Note: the PDK is modified. The flow below ran on IHP SG13G2 with a modified .lib file, in which the cells' delays, pin capacitances and power were randomly rescaled. The results are therefore not those of the original IHP SG13G2. The other PDK files (.lef, .gds, wire RC) are unchanged.

[src/rtl/sample_frame_ctrl_pkg.sv]
// Shared types and sizing for the sample-frame controller.
package sample_frame_pkg;

  localparam int SAMPLE_W    = 11;
  localparam int FRAME_DEPTH = 16;

  typedef logic [SAMPLE_W-1:0] sample_t;

  typedef enum logic {
    FILL = 1'b0,
    FULL = 1'b1
  } frame_state_e;

endpackage

[src/rtl/sample_frame_ctrl_if.sv]
// Requester, FIFO and downstream frame signals of the controller.
// master = controller side, slave = sources / FIFO / consumer side.
interface sample_frame_ctrl_if
  import sample_frame_pkg::*;
#(
  parameter int NUM_REQ = 4,
  parameter int DATA_W  = SAMPLE_W
);

  logic [NUM_REQ-1:0]        req_valid;
  logic [NUM_REQ*DATA_W-1:0] req_data;
  logic [NUM_REQ-1:0]        req_grant;
  logic                      fifo_push;
  logic [DATA_W-1:0]         fifo_wdata;
  logic                      fifo_ready;
  logic                      fifo_read;
  logic                      frame_valid;
  logic                      frame_ready;
  logic [15:0]               frame_cnt;
  logic                      err;

  modport master (
    input  req_valid, req_data, fifo_ready, frame_ready,
    output req_grant, fifo_push, fifo_wdata, fifo_read, frame_valid, frame_cnt, err
  );

  modport slave (
    output req_valid, req_data, fifo_ready, frame_ready,
    input  req_grant, fifo_push, fifo_wdata, fifo_read, frame_valid, frame_cnt, err
  );

endinterface

[src/rtl/sample_frame_ctrl_rr_arbiter.sv]
// Combinational round-robin arbiter: scans req from ptr upward and grants the first set bit.
// Zero latency; no state, the caller owns and advances the pointer.
module rr_arbiter #(
  parameter int N  = 4,
  parameter int IW = (N > 1) ? $clog2(N) : 1
) (
  input  logic [N-1:0]  req,
  input  logic [IW-1:0] ptr,
  output logic [N-1:0]  grant,
  output logic [IW-1:0] idx,
  output logic          any_grant
);

  logic [IW-1:0] cand;

  always_comb begin
    grant     = '0;
    idx       = '0;
    any_grant = 1'b0;
    cand      = '0;
    for (int k = 0; k < N; k++) begin
      cand = IW'((int'(ptr) + k) % N);
      if (!any_grant && req[cand]) begin
        any_grant   = 1'b1;
        idx         = cand;
        grant[cand] = 1'b1;
      end
    end
  end

endmodule

[src/rtl/sample_frame_ctrl.sv]
// Fills a DEPTH-sample FIFO from round-robin sources, then offers the frame downstream (valid/ready).
// Frame valid 1 cycle after last push; grants resume 1 cycle after accept. SAMPLE_FRAME_CTRL_CHK_EN adds a sticky err checker.
module sample_frame_ctrl
  import sample_frame_pkg::*;
#(
  parameter int NUM_REQ = 4,
  parameter int DATA_W  = SAMPLE_W,
  parameter int DEPTH   = FRAME_DEPTH
) (
  input  logic                clk,
  input  logic                reset,
  sample_frame_ctrl_if.master bus
);

  localparam int IW = (NUM_REQ > 1) ? $clog2(NUM_REQ) : 1;
  localparam int CW = $clog2(DEPTH + 1);

  frame_state_e  state_q, state_d;
  logic [CW-1:0] fill_q, fill_d;
  logic [IW-1:0] ptr_q, ptr_d;
  logic [15:0]   fcnt_q;

  logic [NUM_REQ-1:0] arb_grant;
  logic [IW-1:0]      arb_idx;
  logic               arb_any;
  logic [DATA_W-1:0]  src_dat [NUM_REQ];
  logic               handshake;

  for (genvar i = 0; i < NUM_REQ; i++) begin : g_src
    assign src_dat[i] = bus.req_data[i*DATA_W +: DATA_W];
  end

  rr_arbiter #(.N(NUM_REQ), .IW(IW)) u_arb (
    .req       (bus.req_valid),
    .ptr       (ptr_q),
    .grant     (arb_grant),
    .idx       (arb_idx),
    .any_grant (arb_any)
  );

  always_ff @(posedge clk) begin
    if (reset) begin
      state_q <= FILL;
      fill_q  <= '0;
      ptr_q   <= '0;
      fcnt_q  <= '0;
    end else begin
      state_q <= state_d;
      fill_q  <= fill_d;
      ptr_q   <= ptr_d;
      if (handshake) fcnt_q <= fcnt_q + 16'd1;
    end
  end

  // Combinational outputs are forced low while reset is asserted.
  always_comb begin
    state_d        = state_q;
    fill_d         = fill_q;
    ptr_d          = ptr_q;
    handshake      = 1'b0;
    bus.req_grant  = '0;
    bus.fifo_push  = 1'b0;
    bus.fifo_wdata = '0;
    bus.fifo_read  = 1'b0;
    if (!reset) begin
      case (state_q)
        FILL: begin
          if (arb_any) begin
            bus.req_grant  = arb_grant;
            bus.fifo_push  = 1'b1;
            bus.fifo_wdata = src_dat[arb_idx];
            fill_d         = fill_q + 1'b1;
            ptr_d          = (arb_idx == IW'(NUM_REQ - 1)) ? '0 : arb_idx + 1'b1;
            if (fill_q == CW'(DEPTH - 1)) state_d = FULL;
          end
        end
        FULL: begin
          if (bus.frame_ready) begin
            handshake     = 1'b1;
            bus.fifo_read = 1'b1;
            state_d       = FILL;
            fill_d        = '0;
          end
        end
        default: state_d = FILL;
      endcase
    end
  end

  assign bus.frame_valid = (state_q == FULL);
  assign bus.frame_cnt   = fcnt_q;

`ifdef SAMPLE_FRAME_CTRL_CHK_EN
  logic err_q;

  // FIFO full flag must track FULL exactly, and nothing may be pushed into a full FIFO.
  always_ff @(posedge clk) begin
    if (reset) begin
      err_q <= 1'b0;
    end else if (((state_q == FULL) != bus.fifo_ready) || (bus.fifo_push && bus.fifo_ready)) begin
      err_q <= 1'b1;
    end
  end

  assign bus.err = err_q;
`else
  assign bus.err = 1'b0;
`endif

endmodule

[src/flat_wrapper.sv]
// flat-port wrapper written by rule: the top's interface ports become plain ports
module sample_frame_ctrl_flat import sample_frame_pkg::*;
#(
  parameter int NUM_REQ = 4,
  parameter int DATA_W  = SAMPLE_W,
  parameter int DEPTH   = FRAME_DEPTH
)
  (clk, reset, bus_req_valid, bus_req_data, bus_fifo_ready, bus_frame_ready, bus_req_grant, bus_fifo_push, bus_fifo_wdata, bus_fifo_read, bus_frame_valid, bus_frame_cnt, bus_err);
  sample_frame_ctrl_if #(.NUM_REQ(NUM_REQ), .DATA_W(DATA_W)) bus_i ();
  input  logic clk;
  input  logic reset;
  input wire logic [$bits(bus_i.req_valid)-1:0] bus_req_valid;
  input wire logic [$bits(bus_i.req_data)-1:0] bus_req_data;
  input wire logic [$bits(bus_i.fifo_ready)-1:0] bus_fifo_ready;
  input wire logic [$bits(bus_i.frame_ready)-1:0] bus_frame_ready;
  output wire logic [$bits(bus_i.req_grant)-1:0] bus_req_grant;
  output wire logic [$bits(bus_i.fifo_push)-1:0] bus_fifo_push;
  output wire logic [$bits(bus_i.fifo_wdata)-1:0] bus_fifo_wdata;
  output wire logic [$bits(bus_i.fifo_read)-1:0] bus_fifo_read;
  output wire logic [$bits(bus_i.frame_valid)-1:0] bus_frame_valid;
  output wire logic [$bits(bus_i.frame_cnt)-1:0] bus_frame_cnt;
  output wire logic [$bits(bus_i.err)-1:0] bus_err;
  assign bus_i.req_valid = bus_req_valid;
  assign bus_i.req_data = bus_req_data;
  assign bus_i.fifo_ready = bus_fifo_ready;
  assign bus_i.frame_ready = bus_frame_ready;
  assign bus_req_grant = bus_i.req_grant;
  assign bus_fifo_push = bus_i.fifo_push;
  assign bus_fifo_wdata = bus_i.fifo_wdata;
  assign bus_fifo_read = bus_i.fifo_read;
  assign bus_frame_valid = bus_i.frame_valid;
  assign bus_frame_cnt = bus_i.frame_cnt;
  assign bus_err = bus_i.err;
  sample_frame_ctrl #(.NUM_REQ(NUM_REQ), .DATA_W(DATA_W), .DEPTH(DEPTH)) u_core (.clk(clk), .reset(reset), .bus(bus_i));
endmodule
[config.mk]
export PLATFORM = ihp-sg13g2
export DESIGN_NAME = sample_frame_ctrl_flat
export DESIGN_NICKNAME = d
export VERILOG_FILES = /design/src/rtl/sample_frame_ctrl_pkg.sv /design/src/rtl/sample_frame_ctrl_if.sv /design/src/rtl/sample_frame_ctrl_rr_arbiter.sv /design/src/rtl/sample_frame_ctrl.sv /design/src/flat_wrapper.sv
export SDC_FILE = /design/constraint.sdc
export NUM_CORES = 1
export LEC_CHECK = 0
export BUFFER_PORTS_ARGS = -buffer_cell sg13g2_buf_2
export CORE_ASPECT_RATIO = 1.4
export CORE_MARGIN = 25
export CORE_UTILIZATION = 40
export DETAILED_ROUTE_END_ITERATION = 12
export LIB_FILES = /design/modified/sg13g2_stdcell_typ_1p20V_25C.lib
export PLACE_DENSITY = 0.74
export SLEW_MARGIN = 20
export SYNTH_ARGS = -nofsm -noshare
export SYNTH_HDL_FRONTEND = slang
export SYNTH_SLANG_ARGS = --single-unit
[constraint.sdc]
create_clock -name clk -period 2.35 [get_ports clk]
set_clock_uncertainty 0.1 [all_clocks]
set_input_delay 0.3525 -clock clk [delete_from_list [all_inputs] [get_ports clk]]
set_output_delay 0.3525 -clock clk [all_outputs]
set_load 0.005 [all_outputs]
[ihp-sg13g2_excerpts/config.mk]
# Some lines of ihp-sg13g2/config.mk
# The design's config.mk overrides what is set with ?=.
export DONT_USE_CELLS += \
sg13g2_lgcp_1 \
sg13g2_sighold \
sg13g2_slgcp_1 \
sg13g2_dfrbp_2
export IO_PLACER_V ?= Metal2
export IO_PLACER_H ?= Metal3
export CORE_MARGIN ?= 17.5
export PLACE_DENSITY ?= 0.65
export MIN_ROUTING_LAYER    ?= Metal2
export MAX_ROUTING_LAYER    ?= Metal5
[ihp-sg13g2_excerpts/tech.lef]
# Some lines of ihp-sg13g2/lef/sg13g2_tech.lef
LAYER Metal1
  TYPE ROUTING ;
  DIRECTION HORIZONTAL ;
  PITCH 0.42 ;
  WIDTH 0.16 ;
END Metal1
LAYER Metal2
  TYPE ROUTING ;
  DIRECTION VERTICAL ;
  PITCH 0.48 ;
  WIDTH 0.20 ;
END Metal2
LAYER Metal3
  TYPE ROUTING ;
  DIRECTION HORIZONTAL ;
  PITCH 0.42 ;
  WIDTH 0.20 ;
END Metal3
LAYER Metal4
  TYPE ROUTING ;
  DIRECTION VERTICAL ;
  PITCH 0.48 ;
  WIDTH 0.20 ;
END Metal4
LAYER Metal5
  TYPE ROUTING ;
  DIRECTION HORIZONTAL ;
  PITCH 0.42 ;
  WIDTH 0.20 ;
END Metal5
# Some lines of ihp-sg13g2/lef/sg13g2_stdcell.lef
SITE CoreSite
  CLASS CORE ;
  SIZE 0.48 BY 3.78 ;
END CoreSite
[ihp-sg13g2_excerpts/setRC.tcl]
# Some lines of ihp-sg13g2/setRC.tcl
# kohm/um and pF/um, for estimates until the routed wires are extracted.
set_layer_rc -layer Metal2 -resistance 2.53519E-03 -capacitance 1.69121E-04
set_layer_rc -layer Metal3 -resistance 1.54329E-03 -capacitance 1.82832E-04
set_layer_rc -layer Metal4 -resistance 6.31424E-04 -capacitance 1.66454E-04
set_layer_rc -layer Metal5 -resistance 6.84051E-04 -capacitance 8.57431E-05
set_wire_rc -signal -resistance 2.07259E-03 -capacitance 1.73072E-04
set_wire_rc -clock -resistance 2.48603E-03 -capacitance 1.44812E-04
[ihp-sg13g2_excerpts/modified/cells.lib]
/* modified .lib: these are not the original PDK's values */
/* An excerpt, not the whole library; the values are the modified ones that the flow read. Cells:
   for some kinds of gate, the type with the most instances after synthesis of run 1. Some cells of
   the worst setup path after synthesis of run 1 are included. Delay tables are given for some arcs
   of that path, cut to the rows and columns near its slews and loads. Where several tables fit an
   arc's edges, the slowest sets its delay; tables that set no delay on this path are left out. The
   other tables are samples, cut to their first index points. Other cells, attributes and tables are
   omitted. */
/* /design/modified/sg13g2_stdcell_typ_1p20V_25C.lib (modified) */
library (sg13g2_stdcell_typ_1p20V_25C) {
  delay_model : table_lookup;
  capacitive_load_unit (1,pf);
  leakage_power_unit : "1pW";
  time_unit : "1ns";
  voltage_unit : "1V";
  nom_voltage : 1.2;
  power_lut_template (POWER_7x7ds1) {
    variable_1 : input_transition_time;
    variable_2 : total_output_net_capacitance;
  }
  lu_table_template (TIMING_DELAY_7x7ds1) {
    variable_1 : input_net_transition;
    variable_2 : total_output_net_capacitance;
  }
  power_lut_template (passive_POWER_7x1ds1) {
    variable_1 : input_transition_time;
  }
  cell (sg13g2_a21o_1) {
    area : 12.7008;
    pin (X) {
      direction : "output";
      function : "((A1*A2)+B1)";
      timing () {
        related_pin : "A2";
        timing_sense : positive_unate;
        timing_type : combinational;
        when : "!B1";
        cell_fall (TIMING_DELAY_7x7ds1) {
          index_1 ("0.0186, 0.0966");
          index_2 ("0.001, 0.0234, 0.039");
          values ( \
            "0.153846, 0.2525, 0.307856", \
            "0.20166, 0.301321, 0.356582" \
          );
        }
      }
    }
    pin (A1) {
      direction : "input";
      capacitance : 0.00304369;
    }
    pin (A2) {
      direction : "input";
      capacitance : 0.00314422;
    }
    pin (B1) {
      direction : "input";
      capacitance : 0.00294743;
    }
  }
  cell (sg13g2_a21oi_1) {
    area : 9.072;
    cell_leakage_power : 139.662;
    pin (Y) {
      direction : "output";
      function : "!((A1*A2)+B1)";
    }
    pin (A1) {
      direction : "input";
      capacitance : 0.00337559;
    }
    pin (A2) {
      direction : "input";
      capacitance : 0.00341543;
    }
    pin (B1) {
      direction : "input";
      capacitance : 0.00322368;
    }
  }
  cell (sg13g2_and4_1) {
    area : 14.5152;
    cell_leakage_power : 147.352;
    pin (X) {
      direction : "output";
      function : "(A*B*C*D)";
      timing () {
        related_pin : "B";
        timing_sense : positive_unate;
        timing_type : combinational;
        cell_fall (TIMING_DELAY_7x7ds1) {
          index_1 ("0.0186, 0.0966");
          index_2 ("0.001, 0.0234");
          values ( \
            "0.100779, 0.184988", \
            "0.155535, 0.241234" \
          );
        }
      }
    }
    pin (A) {
      direction : "input";
      capacitance : 0.00265414;
    }
    pin (B) {
      direction : "input";
      capacitance : 0.00279528;
    }
    pin (C) {
      direction : "input";
      capacitance : 0.00279013;
    }
    pin (D) {
      direction : "input";
      capacitance : 0.00279905;
    }
  }
  cell (sg13g2_buf_1) {
    area : 7.2576;
    cell_leakage_power : 125.761;
    pin (X) {
      direction : "output";
      function : "A";
    }
    pin (A) {
      direction : "input";
      capacitance : 0.00224076;
    }
  }
  cell (sg13g2_buf_4) {
    area : 14.5152;
    pin (X) {
      direction : "output";
      function : "A";
      timing () {
        related_pin : "A";
        timing_sense : positive_unate;
        timing_type : combinational;
        cell_fall (TIMING_DELAY_7x7ds1) {
          index_1 ("0.0186, 0.0966");
          index_2 ("0.001, 0.0936");
          values ( \
            "0.081178, 0.16464", \
            "0.129799, 0.214572" \
          );
        }
      }
    }
    pin (A) {
      direction : "input";
      capacitance : 0.00366513;
    }
  }
  cell (sg13g2_dfrbpq_1) {
    area : 48.9888;
    cell_leakage_power : 444.149;
    pin (Q) {
      direction : "output";
      function : "IQ";
      timing () {
        related_pin : "CLK";
        timing_sense : non_unate;
        timing_type : rising_edge;
        cell_rise (TIMING_DELAY_7x7ds1) {
          index_1 ("0.0186, 0.0966");
          index_2 ("0.001, 0.0234");
          values ( \
            "0.184448, 0.261436", \
            "0.228782, 0.306448" \
          );
        }
      }
    }
    pin (CLK) {
      direction : "input";
      capacitance : 0.00326822;
      internal_power () {
        rise_power (passive_POWER_7x1ds1) {
          index_1 ("0.0186, 0.0966");
          values ( \
            "0.00972118, 0.00938124" \
          );
        }
      }
    }
    pin (D) {
      direction : "input";
      capacitance : 0.00167515;
    }
    pin (RESET_B) {
      direction : "input";
      capacitance : 0.00600226;
    }
    ff (IQ,IQN) {
      clear : "RESET_B'";
      clocked_on : "CLK";
      next_state : "D";
    }
  }
  cell (sg13g2_inv_1) {
    area : 5.4432;
    cell_leakage_power : 51.0326;
    pin (Y) {
      direction : "output";
      function : "!(A)";
      timing () {
        related_pin : "A";
        timing_sense : negative_unate;
        timing_type : combinational;
        cell_rise (TIMING_DELAY_7x7ds1) {
          index_1 ("0.0186, 0.0966, 0.174");
          index_2 ("0.001, 0.0234");
          values ( \
            "0.038456, 0.158757", \
            "0.0744885, 0.238199", \
            "0.0924889, 0.301126" \
          );
        }
      }
    }
    pin (A) {
      direction : "input";
      capacitance : 0.00298215;
    }
  }
  cell (sg13g2_mux2_1) {
    area : 18.144;
    cell_leakage_power : 241.412;
    pin (X) {
      direction : "output";
      function : "(!S*A0)+(S*A1)";
      timing () {
        related_pin : "S";
        timing_sense : negative_unate;
        timing_type : combinational;
        when : "(A0 * !A1)";
        cell_fall (TIMING_DELAY_7x7ds1) {
          index_1 ("0.0186, 0.0966, 0.174");
          index_2 ("0.001, 0.0234, 0.039");
          values ( \
            "0.245334, 0.362291, 0.426235", \
            "0.304426, 0.421255, 0.485415", \
            "0.342081, 0.458701, 0.523125" \
          );
        }
      }
      internal_power () {
        related_pin : "S";
        rise_power (POWER_7x7ds1) {
          index_1 ("0.0186, 0.0966, 0.174");
          index_2 ("0.001, 0.0234");
          values ( \
            "0.00989368, 0.0103085", \
            "0.00979412, 0.0101879", \
            "0.00976011, 0.0100768" \
          );
        }
      }
    }
    pin (A0) {
      direction : "input";
      capacitance : 0.00364252;
    }
    pin (A1) {
      direction : "input";
      capacitance : 0.00377884;
    }
    pin (S) {
      direction : "input";
      capacitance : 0.00661591;
    }
  }
  cell (sg13g2_nand3_1) {
    area : 9.072;
    cell_leakage_power : 65.3886;
    pin (Y) {
      direction : "output";
      function : "!(A*B*C)";
      timing () {
        related_pin : "A";
        timing_sense : negative_unate;
        timing_type : combinational;
        cell_rise (TIMING_DELAY_7x7ds1) {
          index_1 ("0.0186, 0.0966");
          index_2 ("0.001, 0.0234");
          values ( \
            "0.02485, 0.0867056", \
            "0.0478154, 0.128397" \
          );
        }
      }
    }
    pin (A) {
      direction : "input";
      capacitance : 0.00334053;
    }
    pin (B) {
      direction : "input";
      capacitance : 0.00349101;
    }
    pin (C) {
      direction : "input";
      capacitance : 0.00345584;
    }
  }
  cell (sg13g2_nor2_1) {
    area : 7.2576;
    cell_leakage_power : 112.776;
    pin (Y) {
      direction : "output";
      function : "!(A+B)";
      internal_power () {
        related_pin : "B";
        rise_power (POWER_7x7ds1) {
          index_1 ("0.0186, 0.0966, 0.174");
          index_2 ("0.001, 0.0234, 0.039");
          values ( \
            "0.00255497, 0.00303285, 0.00303571", \
            "0.00245955, 0.00274313, 0.00278376", \
            "0.0026358, 0.00271783, 0.00273961" \
          );
        }
      }
    }
    pin (A) {
      direction : "input";
      capacitance : 0.00407451;
    }
    pin (B) {
      direction : "input";
      capacitance : 0.00391154;
    }
  }
  cell (sg13g2_nor2_2) {
    area : 10.8864;
    pin (Y) {
      direction : "output";
      function : "!(A+B)";
      timing () {
        related_pin : "B";
        timing_sense : negative_unate;
        timing_type : combinational;
        cell_rise (TIMING_DELAY_7x7ds1) {
          index_1 ("0.0186, 0.0966");
          index_2 ("0.001, 0.0234");
          values ( \
            "0.041311, 0.132092", \
            "0.0686079, 0.177212" \
          );
        }
      }
    }
    pin (A) {
      direction : "input";
      capacitance : 0.00777645;
    }
    pin (B) {
      direction : "input";
      capacitance : 0.00750979;
    }
  }
  cell (sg13g2_o21ai_1) {
    area : 9.072;
    cell_leakage_power : 101.312;
    pin (Y) {
      direction : "output";
      function : "!((A1+A2)*B1)";
      timing () {
        related_pin : "A1";
        timing_sense : negative_unate;
        timing_type : combinational;
        cell_rise (TIMING_DELAY_7x7ds1) {
          index_1 ("0.0186, 0.0966, 0.174");
          index_2 ("0.001, 0.0234");
          values ( \
            "0.0661731, 0.221391", \
            "0.0943948, 0.253472", \
            "0.112745, 0.280927" \
          );
        }
      }
    }
    pin (A1) {
      direction : "input";
      capacitance : 0.003911;
    }
    pin (A2) {
      direction : "input";
      capacitance : 0.0038751;
    }
    pin (B1) {
      direction : "input";
      capacitance : 0.00372317;
    }
  }
  cell (sg13g2_or2_1) {
    area : 9.072;
    cell_leakage_power : 124.087;
    pin (X) {
      direction : "output";
      function : "(A+B)";
      timing () {
        related_pin : "A";
        timing_sense : positive_unate;
        timing_type : combinational;
        cell_fall (TIMING_DELAY_7x7ds1) {
          index_1 ("0.0186, 0.0966");
          index_2 ("0.001, 0.0234");
          values ( \
            "0.145583, 0.24708", \
            "0.191678, 0.294466" \
          );
        }
      }
    }
    pin (A) {
      direction : "input";
      capacitance : 0.00348094;
    }
    pin (B) {
      direction : "input";
      capacitance : 0.00323894;
    }
  }
  cell (sg13g2_tiehi) {
    area : 7.2576;
    cell_leakage_power : 40.0656;
    pin (L_HI) {
      direction : "output";
      function : "1";
    }
  }
  cell (sg13g2_xor2_1) {
    area : 14.5152;
    cell_leakage_power : 144.157;
    pin (X) {
      direction : "output";
      function : "(A^B)";
      timing () {
        related_pin : "A";
        timing_sense : non_unate;
        timing_type : combinational;
        cell_rise (TIMING_DELAY_7x7ds1) {
          index_1 ("0.0186, 0.0966, 0.174");
          index_2 ("0.001, 0.0234");
          values ( \
            "0.0581389, 0.18876", \
            "0.0864662, 0.221529", \
            "0.103801, 0.249114" \
          );
        }
      }
    }
    pin (A) {
      direction : "input";
      capacitance : 0.00597508;
    }
    pin (B) {
      direction : "input";
      capacitance : 0.00534103;
    }
  }
}
# results with the modified .lib
======== Word-level counts from Yosys, hierarchy flattened ========
Index checks and enable logic that the tools add are counted.
operators by class
  $add $sub $neg .......................... 6
  magnitude comparators ................... 9
  muxes and demuxes ....................... 51
  bitwise gates (word level) .............. 5
  reduce and logical (&&, ||, !) cells .... 12
  equality and inequality tests ........... 4
operator list
  kind                                                                                 count
  11-bit 2-to-1 mux                                                                    5
  4-bit 2-to-1 mux                                                                     7
  11-bit binary-select mux with 2-bit select                                           1
  1-bit 2-to-1 mux                                                                     21
  16-bit by 1-bit adder with 16-bit output, second input constant                      1
  2-bit by 3-bit < comparator with 1-bit output, second input constant                 4
  4-bit OR                                                                             3
  2-bit 2-to-1 mux                                                                     5
  5-bit 2-to-1 mux                                                                     2
  5-bit case mux with 2 select lines                                                   1
  1-bit binary-select mux with 2-bit select                                            4
  1-bit demux with 2-bit select                                                        4
  2-bit by 1-bit greater-or-equal comparator with 1-bit output, second input constant  4
  1-bit logical AND                                                                    7
  5-bit by 1-bit adder with 5-bit output, second input constant                        1
  5-bit by 4-bit == test with 1-bit output, second input constant                      1
  2-bit by 1-bit adder with 2-bit output, second input constant                        2
  2-bit adder, second input constant                                                   2
  2-bit AND reduction                                                                  2
  3-bit greater-or-equal comparator, second input constant                             1
  1-bit logical NOT                                                                    3
  2-bit NOT with 3-bit output                                                          1
  2-bit == test, second input constant                                                 1
  2-bit by 1-bit != test with 1-bit output, second input constant                      1
  3 further kinds                                                                      3
storage, ports and cells
  bits in registers ....................... 24
  word-level logic and storage cells ...... 91

======== Logic depth before layout (Yosys ltp) ========
Gate-level depths: netlist of run 1.
  word-level depth ........................ 19
  gate-level depth with buffers ........... 9

======== Hierarchy ========
From an unflattened synthesis of run 1, not the netlist that was laid out.
second synthesis, totals
  cell total of the unflattened synthesis .. 199
  area, all modules ....................... 3215.1 µm²
by module, submodules not included
  module             cells an instance  area an instance (µm²)  instances
  sample_frame_ctrl  168                2886.7                  1
  rr_arbiter         31                 328.4                   1

======== Least setup slack after synthesis of run 1 ========
OpenSTA, ideal clock, no wires.
  kind .................................... input port to output port
  from .................................... in bus_req_valid[3]
  to ...................................... out bus_fifo_wdata[10]
  cell stages on the path ................. 7
  path slack .............................. 177 ps
  buffers on the path ..................... 2
  arrival time ............................ 1720 ps
  path through ............................ buf_4 > or2_1 > and4_1 > nor2_2 > buf_4 > mux2_1 > a21o_1
between the ends
  word-level cells in the longest chain between the ends .. 19
ends and longest elaborated chain
  item                                                  line                                source
  from (decl)                                           flat_wrapper.sv:12                  input wire logic [$bits(bus_i.req_valid)-1:0] bus_req_valid;
  1-bit binary-select mux with 2-bit select             sample_frame_ctrl_rr_arbiter.sv:23  if (!any_grant && req[cand]) begin
  1-bit 2-to-1 mux (not written as such)                sample_frame_ctrl_rr_arbiter.sv:23
  1-bit 2-to-1 mux                                      sample_frame_ctrl_rr_arbiter.sv:23
  1-bit logical NOT                                     sample_frame_ctrl_rr_arbiter.sv:23
  1-bit logical AND                                     sample_frame_ctrl_rr_arbiter.sv:23
  1-bit 2-to-1 mux                                      sample_frame_ctrl_rr_arbiter.sv:23
  1-bit logical NOT                                     sample_frame_ctrl_rr_arbiter.sv:23
  1-bit logical AND                                     sample_frame_ctrl_rr_arbiter.sv:23
  [... 2 more ...]                                      --
  1-bit logical AND                                     sample_frame_ctrl_rr_arbiter.sv:23
  2-bit 2-to-1 mux                                      sample_frame_ctrl_rr_arbiter.sv:23
  2-bit NOT with 3-bit output (not written as such)     sample_frame_ctrl.sv:71             bus.fifo_wdata = src_dat[arb_idx];
  11-bit binary-select mux with 2-bit select            sample_frame_ctrl.sv:71
  11-bit 2-to-1 mux (not written as such) (2 in a row)  sample_frame_ctrl.sv:71
  11-bit 2-to-1 mux (*)                                 sample_frame_ctrl.sv:68             if (arb_any) begin
  11-bit 2-to-1 mux (*)                                 sample_frame_ctrl.sv:66             case (state_q)
  11-bit 2-to-1 mux (*)                                 sample_frame_ctrl.sv:65             if (!reset) begin
  to (decl)                                             flat_wrapper.sv:18                  output wire logic [$bits(bus_i.fifo_wdata)-1:0] bus_fifo_wdata;
Mark *: on every way between the ends. The rest lies on a longest branch, timed or not. The select of a mux whose other input is x is not followed.

======== Worst setup path in the final report of run 1 ========
  from .................................... in bus_req_valid[0]
  to ...................................... out bus_fifo_wdata[0]
Same word-level chain as after synthesis.

======== Use of the excerpt's cells after synthesis of run 1 ========
instances and area
  cell                           count  total area (µm²)
  nor2_1                         26     188.7
  dfrbpq_1                       24     1175.7
  a21oi_1                        20     181.4
  o21ai_1                        19     172.4
  nand3_1                        14     127.0
  a21o_1                         13     165.1
  xor2_1                         12     174.2
  buf_1                          12     87.1
  mux2_1                         11     199.6
  and4_1                         5      72.6
  buf_4                          4      58.1
  or2_1                          4      36.3
  inv_1                          4      21.8
  nor2_2                         1      10.9
  tiehi                          1      7.3
  types not in the excerpt (17)  57     611.5
  all cells                      227    3289.5

======== Slew, load and delay along the worst setup path after synthesis of run 1 ========
OpenSTA, ideal clock, no wires.
start of the path
  kind .................................... input port to output port
  arrival at the input port ............... 0.3525 ns
arc by arc
  cell    timing arc  transitions  slew at the input (ns)  fanout  load capacitance (pF)  cell delay (ns)
  buf_4   A->X        fall->fall   0.0000                  9       0.0310                 0.0966
  or2_1   A->X        fall->fall   0.0490                  2       0.0061                 0.1870
  and4_1  B->X        fall->fall   0.0589                  4       0.0168                 0.1892
  nor2_2  B->Y        fall->rise   0.0940                  3       0.0172                 0.1457
  buf_4   A->X        rise->rise   0.1292                  10      0.0640                 0.2313
  mux2_1  S->X        rise->fall   0.1058                  1       0.0031                 0.3198
  a21o_1  A2->X       fall->fall   0.0620                  1       0.0050                 0.1982
at the end point
  arrival time ............................ 1.7202 ns
  data required time ...................... 1.8975 ns
  path slack .............................. 0.1773 ns

# results with the modified .lib
==> results of run 1 <==
==> how the worst max path moves through the flow <==
stage | startpoint | to | slack, ns | depth (start not counted)
2_1_floorplan | bus_req_valid[3] | bus_fifo_wdata[10] | 0.18 | 7
3_3_place_gp | bus_req_valid[0] | bus_fifo_wdata[3] | -0.02 | 9
3_5_place_dp | bus_req_valid[1] | bus_fifo_wdata[10] | -0.05 | 9
4_1_cts | u_core.ptr_q[1] | bus_fifo_wdata[1] | 0.005 | 7
5_1_grt | bus_req_valid[0] | bus_fifo_wdata[0] | -0.03 | 11
6_report | bus_req_valid[0] | bus_fifo_wdata[0] | 0.11 | 11
==> where the power goes <==
group / internal [mW] / switching (mW) / total [mW]
combinational: 0.118 / 0.110 / 0.228
clock: 0.0697 / 0.0898 / 0.160
sequential: 0.492 / 0.00531 / 0.497
==> cells in the final DEF (no fill, tap or decap), types with 9 or more instances in the layout <==
master	instances
a21o_1	13
a21oi_1	18
buf_1	21
buf_2	90
buf_4	9
dfrbpq_1	22
mux2_1	11
nand3_1	14
nand4_1	10
nor2_1	26
o21ai_1	19
tiehi	24
xor2_1	12
==> kinds of logic after synthesis <==
| group | Yosys count | synth area share [%] |
|---|---|---|
| AOI/OAI and AO/OA | 52 | 15.8 |
| xor gates and xnor gates | 18 | 7.94 |
| buffers and inverters | 25 | 6.89 |
| DFF | 24 | 35.7 |
| muxes | 11 | 6.07 |
| other | 2 | 0.441 |
| and+or+nand+nor | 95 | 27.1 |
==> cells in the mapped netlist (8+ instances only) <==
library cell	count	share of area, %
a21o_1	13	5.0
a21oi_1	20	5.5
buf_1	12	2.6
dfrbpq_1	24	36
mux2_1	11	6.1
nand2_1	8	1.8
nand3_1	14	3.9
nand4_1	10	3.3
nor2_1	26	5.7
o21ai_1	19	5.2
xor2_1	12	5.3
==> worst min-delay path, stage by stage (launching register included) <==
cell      delay, ns
dfrbpq_1       0.23
nand3_1        0.04
a21oi_1        0.08
==> registers in the layout, indices dropped and copies added, names as in the netlist <==
signal                  count
u_core.bus.frame_cnt       16
u_core.fill_q               5
u_core.ptr_q                2
u_core.bus.frame_valid      1
==> stage by stage <==
step / utilization, % / setup TNS (ns) / cells
floorplan: - / 0 / 250
global placement: 52.6 / -0.0911 / 339
detailed placement: 52.6 / -0.180 / 339
CTS: 53.8 / 0 / 345
global route: 55.4 / -0.0251 / 352
finish: 55.4 / 0 / 352
==> layer usage <==
metal,routed length (um),vias to the layer above
Metal3,3850,23
Metal1,-,1037
Metal2,4600,871
Metal5,0,-
Metal4,112,0
==> area by class of cell <==
cell class                      count  area [um^2]  share of cell area [%]
Multi-Input combinational cell    176         1890                    42.5
Sequential cell                    24         1180                    26.5
Timing Repair Buffer              118         1100                    24.7
Tie cell                           25          181                    4.08
Clock buffer                        5         72.6                    1.63
Inverter                            4         23.6                   0.531
==> timing repair <==
action                     in CTS  in global routing
pin swaps                       0                 11
resized for setup               4                 18
setup endpoints to repair       8                 11
setup buffers                   1                  7
hold buffers                    0                  0
==> flow_summary.ini, run 1 <==
[critical_path]
r2r_slack_ns = 0.42
reg2reg_from = u_core.bus.frame_valid
end_kind = output pin
cp.arrival_ns = 1.79
critical_path.cell_chain = buf_2, buf_2, nor4_1, nor2_1, nand2b_1, inv_2, nand4_1, buf_2, a21oi_1, a21o_1, buf_2
slowest_delay_ns = 0.18
r2r_end = u_core.bus.frame_cnt[15]
critPathKind = in -> out
crit_buf_inv = 5
cp-start-kind = input port
critical_path.most_common_cell = buf_2
worst_path_max_delay_cell = buf_2
cp_top_family = buffers and inverters
cp_max_fo = 5
cp.required_ns = 1.90
r2r_cells = 5

[cts]
cts.clk_slew.worst_paths_ns = 0.06
cts_root_buffer = buf_4
ctsHtreeMaxLevel = 2
numCtsBuffers = 5
tritoncts = built
clkSinkCount = 24
clk_path_buf_depth = 2
clk_latency_ns = 0.26

[min_path]
whs_endpoint = u_core.fill_q[4]
holdCritPathClass = reg -> reg
min_from = u_core.fill_q[4]
min_path_cells = 2

[run_status]
status = completed

[yosys]
ys.flop_type = dfrbpq_1
avgSynthCellArea_um2 = 14.5
syn-cell-area_um2 = 3290
yosysWarnings = 1
synth_cells = 227
ys_seq_elements = 24
yosysSeqAreaShare_pct = 35.7
synth.distinct_cells = 32

[power_and_ir_drop]
power_density_nw_per_um2 = 199
power.total_uw = 885
leakagePower_nw = 191
vdd_drop_max_uv = 2030

[routing]
wire_per_inst_um = 24.3
drtPass1Iterations = 4
drc = 0
ant_nets = 0
vias = 1931
viasPerCell = 5.49
drt_first_iter_violations = 76
totalWireLength_um = 8560

[cells_and_area]
area_delta_synth_final_pct = 35.1
drive_above_1_share_pct = 31.8
nets = 406
final_cell_area_um2 = 4450
diodes = 0
nFillCells = 459

[floorplan]
tap_cells = 0
die_area_um2 = 19900
start_util_pct = 41.0
core_um2 = 8030
die_h_um = 157
pin_count = 87
num_rows = 28
die_x_um = 127

[place]
dp_slack_ns = -0.0503
hpwlAfterDp_um = 7320
place_congestion = 0.625
port_buffers = 84
post_dp_cell_area_um2 = 4230

[grt]
grt_pass1_wl_um = 12700
use_metal2_pct = 14.9
grt_pass1_vias = 1908
use_metal4_pct = 0.0716
busiest_layer = Metal2
track_usage_pct = 5.74
use_metal3_pct = 8.78
grt_overflow = 0
grt_start_max_net_pins = 9
antenna_found_initial = 0

[timing]
final_hold_viol_count = 0
fmaxAchievable_ghz = 0.446
report.final.slew_viol_count = 0
slew_headroom_pct = 89.2
period_share_pct = 95.4
worst_hold_slack_ns = 0.296
drv_fanout = 0
setup_viol = 0
fin_crit_ns = 2.24
worst_slew_pin_slew_ns = 0.272
setup_slack_ns = 0.108

[flow_run]
cap_violations = 0
No activity file was read; power rests on OpenSTA's default activity.
==> run 2, diff against run 1 <==
Settings changed: CORE_UTILIZATION 40 to 45, PLACE_DENSITY 0.74 to not set, PLACE_DENSITY_LB_ADDON set to 0.25.
# results with the modified .lib
==> run 2 against run 1 <==
  * Clock power hardly changed
  * Non-clock buffer count down 2
  * Cell count is 0.57% lower
  * Flip-flop and latch count unchanged
  * Sequential share of layout area rose by 0.28 points
  * Maximum frequency fell by 0.30%
  * Worst setup slack lost 0.0068 ns
  * Wire length decreased by 2.4%
  * Critical path depth decreased by 3
  * Sequential power about the same
  * Register-to-register slack better by 0.04 ns
  * Critical endpoint is now bus_fifo_wdata[2]
  * Utilization up 7.2 points
==> flow_summary.ini, run 2 (synthesized netlist as in run 1, its figures left out) <==
[cts]
ctsHtreeMaxLevel = 2
numCtsBuffers = 5
clkSinkCount = 24
clk_path_buf_depth = 2
clk_latency_ns = 0.26
cts.clk_slew.worst_paths_ns = 0.06
cts_root_buffer = buf_4
tritoncts = built

[grt]
use_metal2_pct = 15.6
grt_pass1_wl_um = 12400
use_metal4_pct = 0
use_metal3_pct = 9.16
busiest_layer = Metal2
grt_overflow = 0
antenna_found_initial = 0
grt_start_max_net_pins = 9
track_usage_pct = 6.00
grt_pass1_vias = 1909

[floorplan]
die_h_um = 151
pin_count = 87
tap_cells = 0
core_um2 = 7030
die_x_um = 122
num_rows = 26
die_area_um2 = 18500
start_util_pct = 46.8

[cells_and_area]
multi_input_area_um2 = 1880
final_common_cell = buf_2
ff_latch_area_um2 = 1180
nets = 404
nFillCells = 385
diodes = 0
area_delta_synth_final_pct = 33.7
mostFrequentLayoutCells = 90 x buf_2, 26 x nor2_1, 24 x tiehi
largest_reg_flops = 16
drive_above_1_share_pct = 31.4

[routing]
vias = 1868
totalWireLength_um = 8350
wire_per_inst_um = 23.9
viasPerCell = 5.34
ant_nets = 0
drt_first_iter_violations = 122
drc = 0
drtPass1Iterations = 4

[critical_path]
critical_path.cell_chain = buf_2, or2_1, and4_1, nor2_2, buf_2, mux2_1, a21o_1, buf_2
end_kind = output pin
r2r_slack_ns = 0.46
cp.arrival_ns = 1.80
crit_buf_inv = 3
critPathKind = in -> out
worst_path_max_delay_cell = mux2_1
cp-start-kind = input port
cp_top_family = simple AND/OR/NAND/NOR gates
cp.required_ns = 1.90
cp_max_fo = 7
critical_path.most_common_cell = buf_2
slowest_delay_ns = 0.30

[timing]
setup_viol = 0
fmaxAchievable_ghz = 0.445
rsz0062_at_grt = true
period_share_pct = 95.7
final_hold_viol_count = 0
fin_crit_ns = 2.25
report.final.slew_viol_count = 0
worst_hold_slack_ns = 0.309
setup_slack_ns = 0.101
fin_setup_tns_ns = 0
drv_fanout = 0
slew_headroom_pct = 88.6
worst_slew_pin_slew_ns = 0.286

[power_and_ir_drop]
power.total_uw = 882
vdd_drop_max_uv = 7060
power_density_nw_per_um2 = 201
leakagePower_nw = 149

[flow_run]
cap_violations = 0

[place]
hpwlAfterDp_um = 7110
place_congestion = 0.572
dp_slack_ns = 0.0143
port_buffers = 84

[run_status]
status = completed

[min_path]
holdCritPathClass = in -> reg
==> run 2: per-stage QoR <==
| step | util [%] | cells | cell area (um^2) |
|---|---|---|---|
| 2_1_floorplan | - | 250 | 3460 |
| 3_3_place_gp | 60.2 | 339 | 4230 |
| 3_5_place_dp | 60.2 | 339 | 4230 |
| 4_1_cts | 61.4 | 345 | 4320 |
| 5_1_grt | 62.6 | 350 | 4400 |
| 6_report | 62.6 | 350 | 4400 |
==> run 2: final cells by class <==
type | instances | share of cell area [%]
clock buffers | 5 | 1.65
inverters | 4 | 0.578
multi-input cells | 176 | 42.8
flip-flops and latches | 24 | 26.8
tie cells | 25 | 4.13
repair buffers | 116 | 24.1
==> run 2: final timing paths <==
path                            cells after the start                        to                    start
worst min register to register                      2   u_core.bus.frame_cnt[9]  u_core.bus.frame_cnt[9]
worst max register to register                      5  u_core.bus.frame_cnt[15]   u_core.bus.frame_valid
worst min-delay path                                3    u_core.bus.frame_valid          bus_frame_ready
worst max-delay path                                8         bus_fifo_wdata[2]         bus_req_valid[3]
==> run 2: metal layers <==
layer | wire, um | up-vias
Metal4 | 63 | 0
Metal3 | 3870 | 12
Metal2 | 4430 | 823
Metal1 | - | 1033
Metal5 | 0 | -
==> run 2: repair_timing <==
action	CTS	global route
pin swaps	1	4
hold buffers	0	0
endpoints found under the setup margin	8	11
resized for setup	2	14
setup buffers	1	5
==> run 2: report_power, final <==
part           total, mW  internal, mW  switching (mW)
combinational      0.221         0.114           0.107
clock              0.162        0.0698          0.0924
sequential         0.498         0.492         0.00624
total              0.882         0.676           0.206
==> run 2: worst min-delay path, stage by stage <==
cell and delay (ns):
buf_2 0.10, nand2b_1 0.08, a21oi_1 0.09
==> run 3, diff against run 2 <==
==> constraint.sdc (replaced) <==
create_clock -name clk -period 2.35 [get_ports clk]
set_clock_uncertainty 0.1 [all_clocks]
set_input_delay 0.1175 -clock clk [delete_from_list [all_inputs] [get_ports clk]]
set_output_delay 0.1175 -clock clk [all_outputs]
set_load 0.005 [all_outputs]
# results with the modified .lib
==> run 3 against run 2 <==
  * Cell area fell by 2.8%
  * Maximum frequency rose by 2.4%
  * First-iteration DRC count rose by 5.7%
  * Worst hold slack got worse by 0.24 ns
  * Sequential power barely moved
  * Utilization fell by 1.7 points
  * Global-route usage fell by 0.057 points
  * Critical endpoint is now bus_fifo_wdata[7]
  * Largest power group unchanged
  * Highest routed layer unchanged
==> flow_summary.ini, run 3 (synthesized netlist as in run 1, its figures left out) <==
[run_status]
status = completed

[critical_path]
slowest_delay_ns = 0.31
end_kind = output pin
crit_buf_inv = 2
worst_path_max_delay_cell = mux2_1
cp_max_fo = 8
cp-start-kind = register
cp.required_ns = 2.13
critical_path.cell_chain = nand2b_1, and4_1, nor2_2, buf_8, mux2_1, a21o_1, buf_2
critPathKind = reg -> out
cp_top_family = simple AND/OR/NAND/NOR gates
cp.arrival_ns = 1.98

[cts]
clkSinkCount = 24
tritoncts = built
ctsHtreeMaxLevel = 2
clk_latency_ns = 0.26
clk_path_buf_depth = 2
numCtsBuffers = 5
cts_root_buffer = buf_4
ctsHoldBuffers = 0
cts.clk_slew.worst_paths_ns = 0.06

[timing]
fin_crit_ns = 2.20
fmaxAchievable_ghz = 0.455
worst_slew_pin_slew_ns = 0.271
drv_fanout = 0
fin_setup_tns_ns = 0
worst_hold_slack_ns = 0.0649
setup_slack_ns = 0.153
slew_headroom_pct = 89.2
period_share_pct = 93.5
final_hold_viol_count = 0
setup_viol = 0
report.final.slew_viol_count = 0

[flow_run]
cap_violations = 0

[floorplan]
die_h_um = 151
tap_cells = 0
die_x_um = 122
start_util_pct = 46.8
core_um2 = 7030
num_rows = 26
die_area_um2 = 18500
pin_count = 87

[grt]
grt_start_max_net_pins = 9
grt_overflow = 0
track_usage_pct = 5.95
grt_pass1_wl_um = 12100
grt_pass1_vias = 1832
antenna_found_initial = 0

[cells_and_area]
nets = 394
final_common_cell = buf_2
nFillCells = 390
drive_above_1_share_pct = 29.1
largest_reg_flops = 16
ff_latch_area_um2 = 1180
diodes = 0
mostFrequentLayoutCells = 88 x buf_2, 26 x nor2_1, 24 x dfrbpq_1, 24 x tiehi
multi_input_area_um2 = 1880
area_delta_synth_final_pct = 30.0

[power_and_ir_drop]
vdd_drop_max_uv = 1900
power_density_nw_per_um2 = 203
leakagePower_nw = 153
power.total_uw = 868

[routing]
ant_nets = 0
routed-wl-metal3_um = 3860
route.layer.metal2.wl_um = 4260
wire_per_inst_um = 24.3
vias = 1899
totalWireLength_um = 8260
drc = 0
drt_first_iter_violations = 129
viasPerCell = 5.59
drtPass1Iterations = 4
dr_wl_metal4_um = 144

[place]
hpwlAfterDp_um = 6960
port_buffers = 84
place_congestion = 0.568
dp_slack_ns = 0.297

[min_path]
holdCritPathClass = in -> reg
run 3: cell count changes in the layout (fill, tap and decap cells not counted), moves of 2 or more:
cell,change
buf_1,-3
buf_2,-2
dfrbpq_1,+2
buf_4,-5
dfrbpq_2,-2
run 3: worst register-to-register path: stages, from the launching register on:
cell	delay [ns]
dfrbpq_1	0.30
and4_1	0.35
and4_1	0.43
nand4_1	0.25
or3_1	0.30
a21oi_1	0.12
run 3: final timing paths:
check	from	cells past startpoint	slack, ns	to
max reg2reg	u_core.bus.frame_valid	5	0.33	u_core.bus.frame_cnt[15]
max	u_core.ptr_q[0]	7	0.15	bus_fifo_wdata[7]
min reg2reg	u_core.fill_q[4]	2	0.29	u_core.fill_q[4]
min	bus_frame_ready	3	0.06	u_core.bus.frame_valid
run 3: routing by layer:
metal / share of wire (%) / vias to the layer above / track usage [%]
Metal1: - / 1018 / -
Metal2: 52 / 851 / 15.1
Metal3: 47 / 30 / 9.30
Metal4: 1.7 / 0 / 0
Metal5: 0 / - / 0
run 3: where the power goes:
part	total, mW	switching, mW	internal, mW
logic	0.209	0.104	0.105
registers	0.497	0.00621	0.491
clock network	0.162	0.0921	0.0698
run 3: repair_timing:
action	in CTS	in global routing
endpoints found under the setup margin	0	8
setup buffers	0	1
resized for setup	0	6
run 3: final cells by class:
| cell class | count | area share [%] |
|---|---|---|
| Clock buffer | 5 | 1.70 |
| Inverter | 4 | 0.552 |
| Multi-Input combinational cell | 176 | 43.9 |
| Sequential cell | 24 | 27.5 |
| Tie cell | 25 | 4.24 |
| Timing Repair Buffer | 106 | 22.1 |
run 3: per-stage QoR:
step	utilization (%)	std cells	instance area [um^2]
after global routing	60.8	340	4280
after floorplan	-	250	3460
after global placement	59.5	334	4180
after detailed placement	59.5	334	4180
after CTS	60.5	339	4250
final	60.8	340	4280
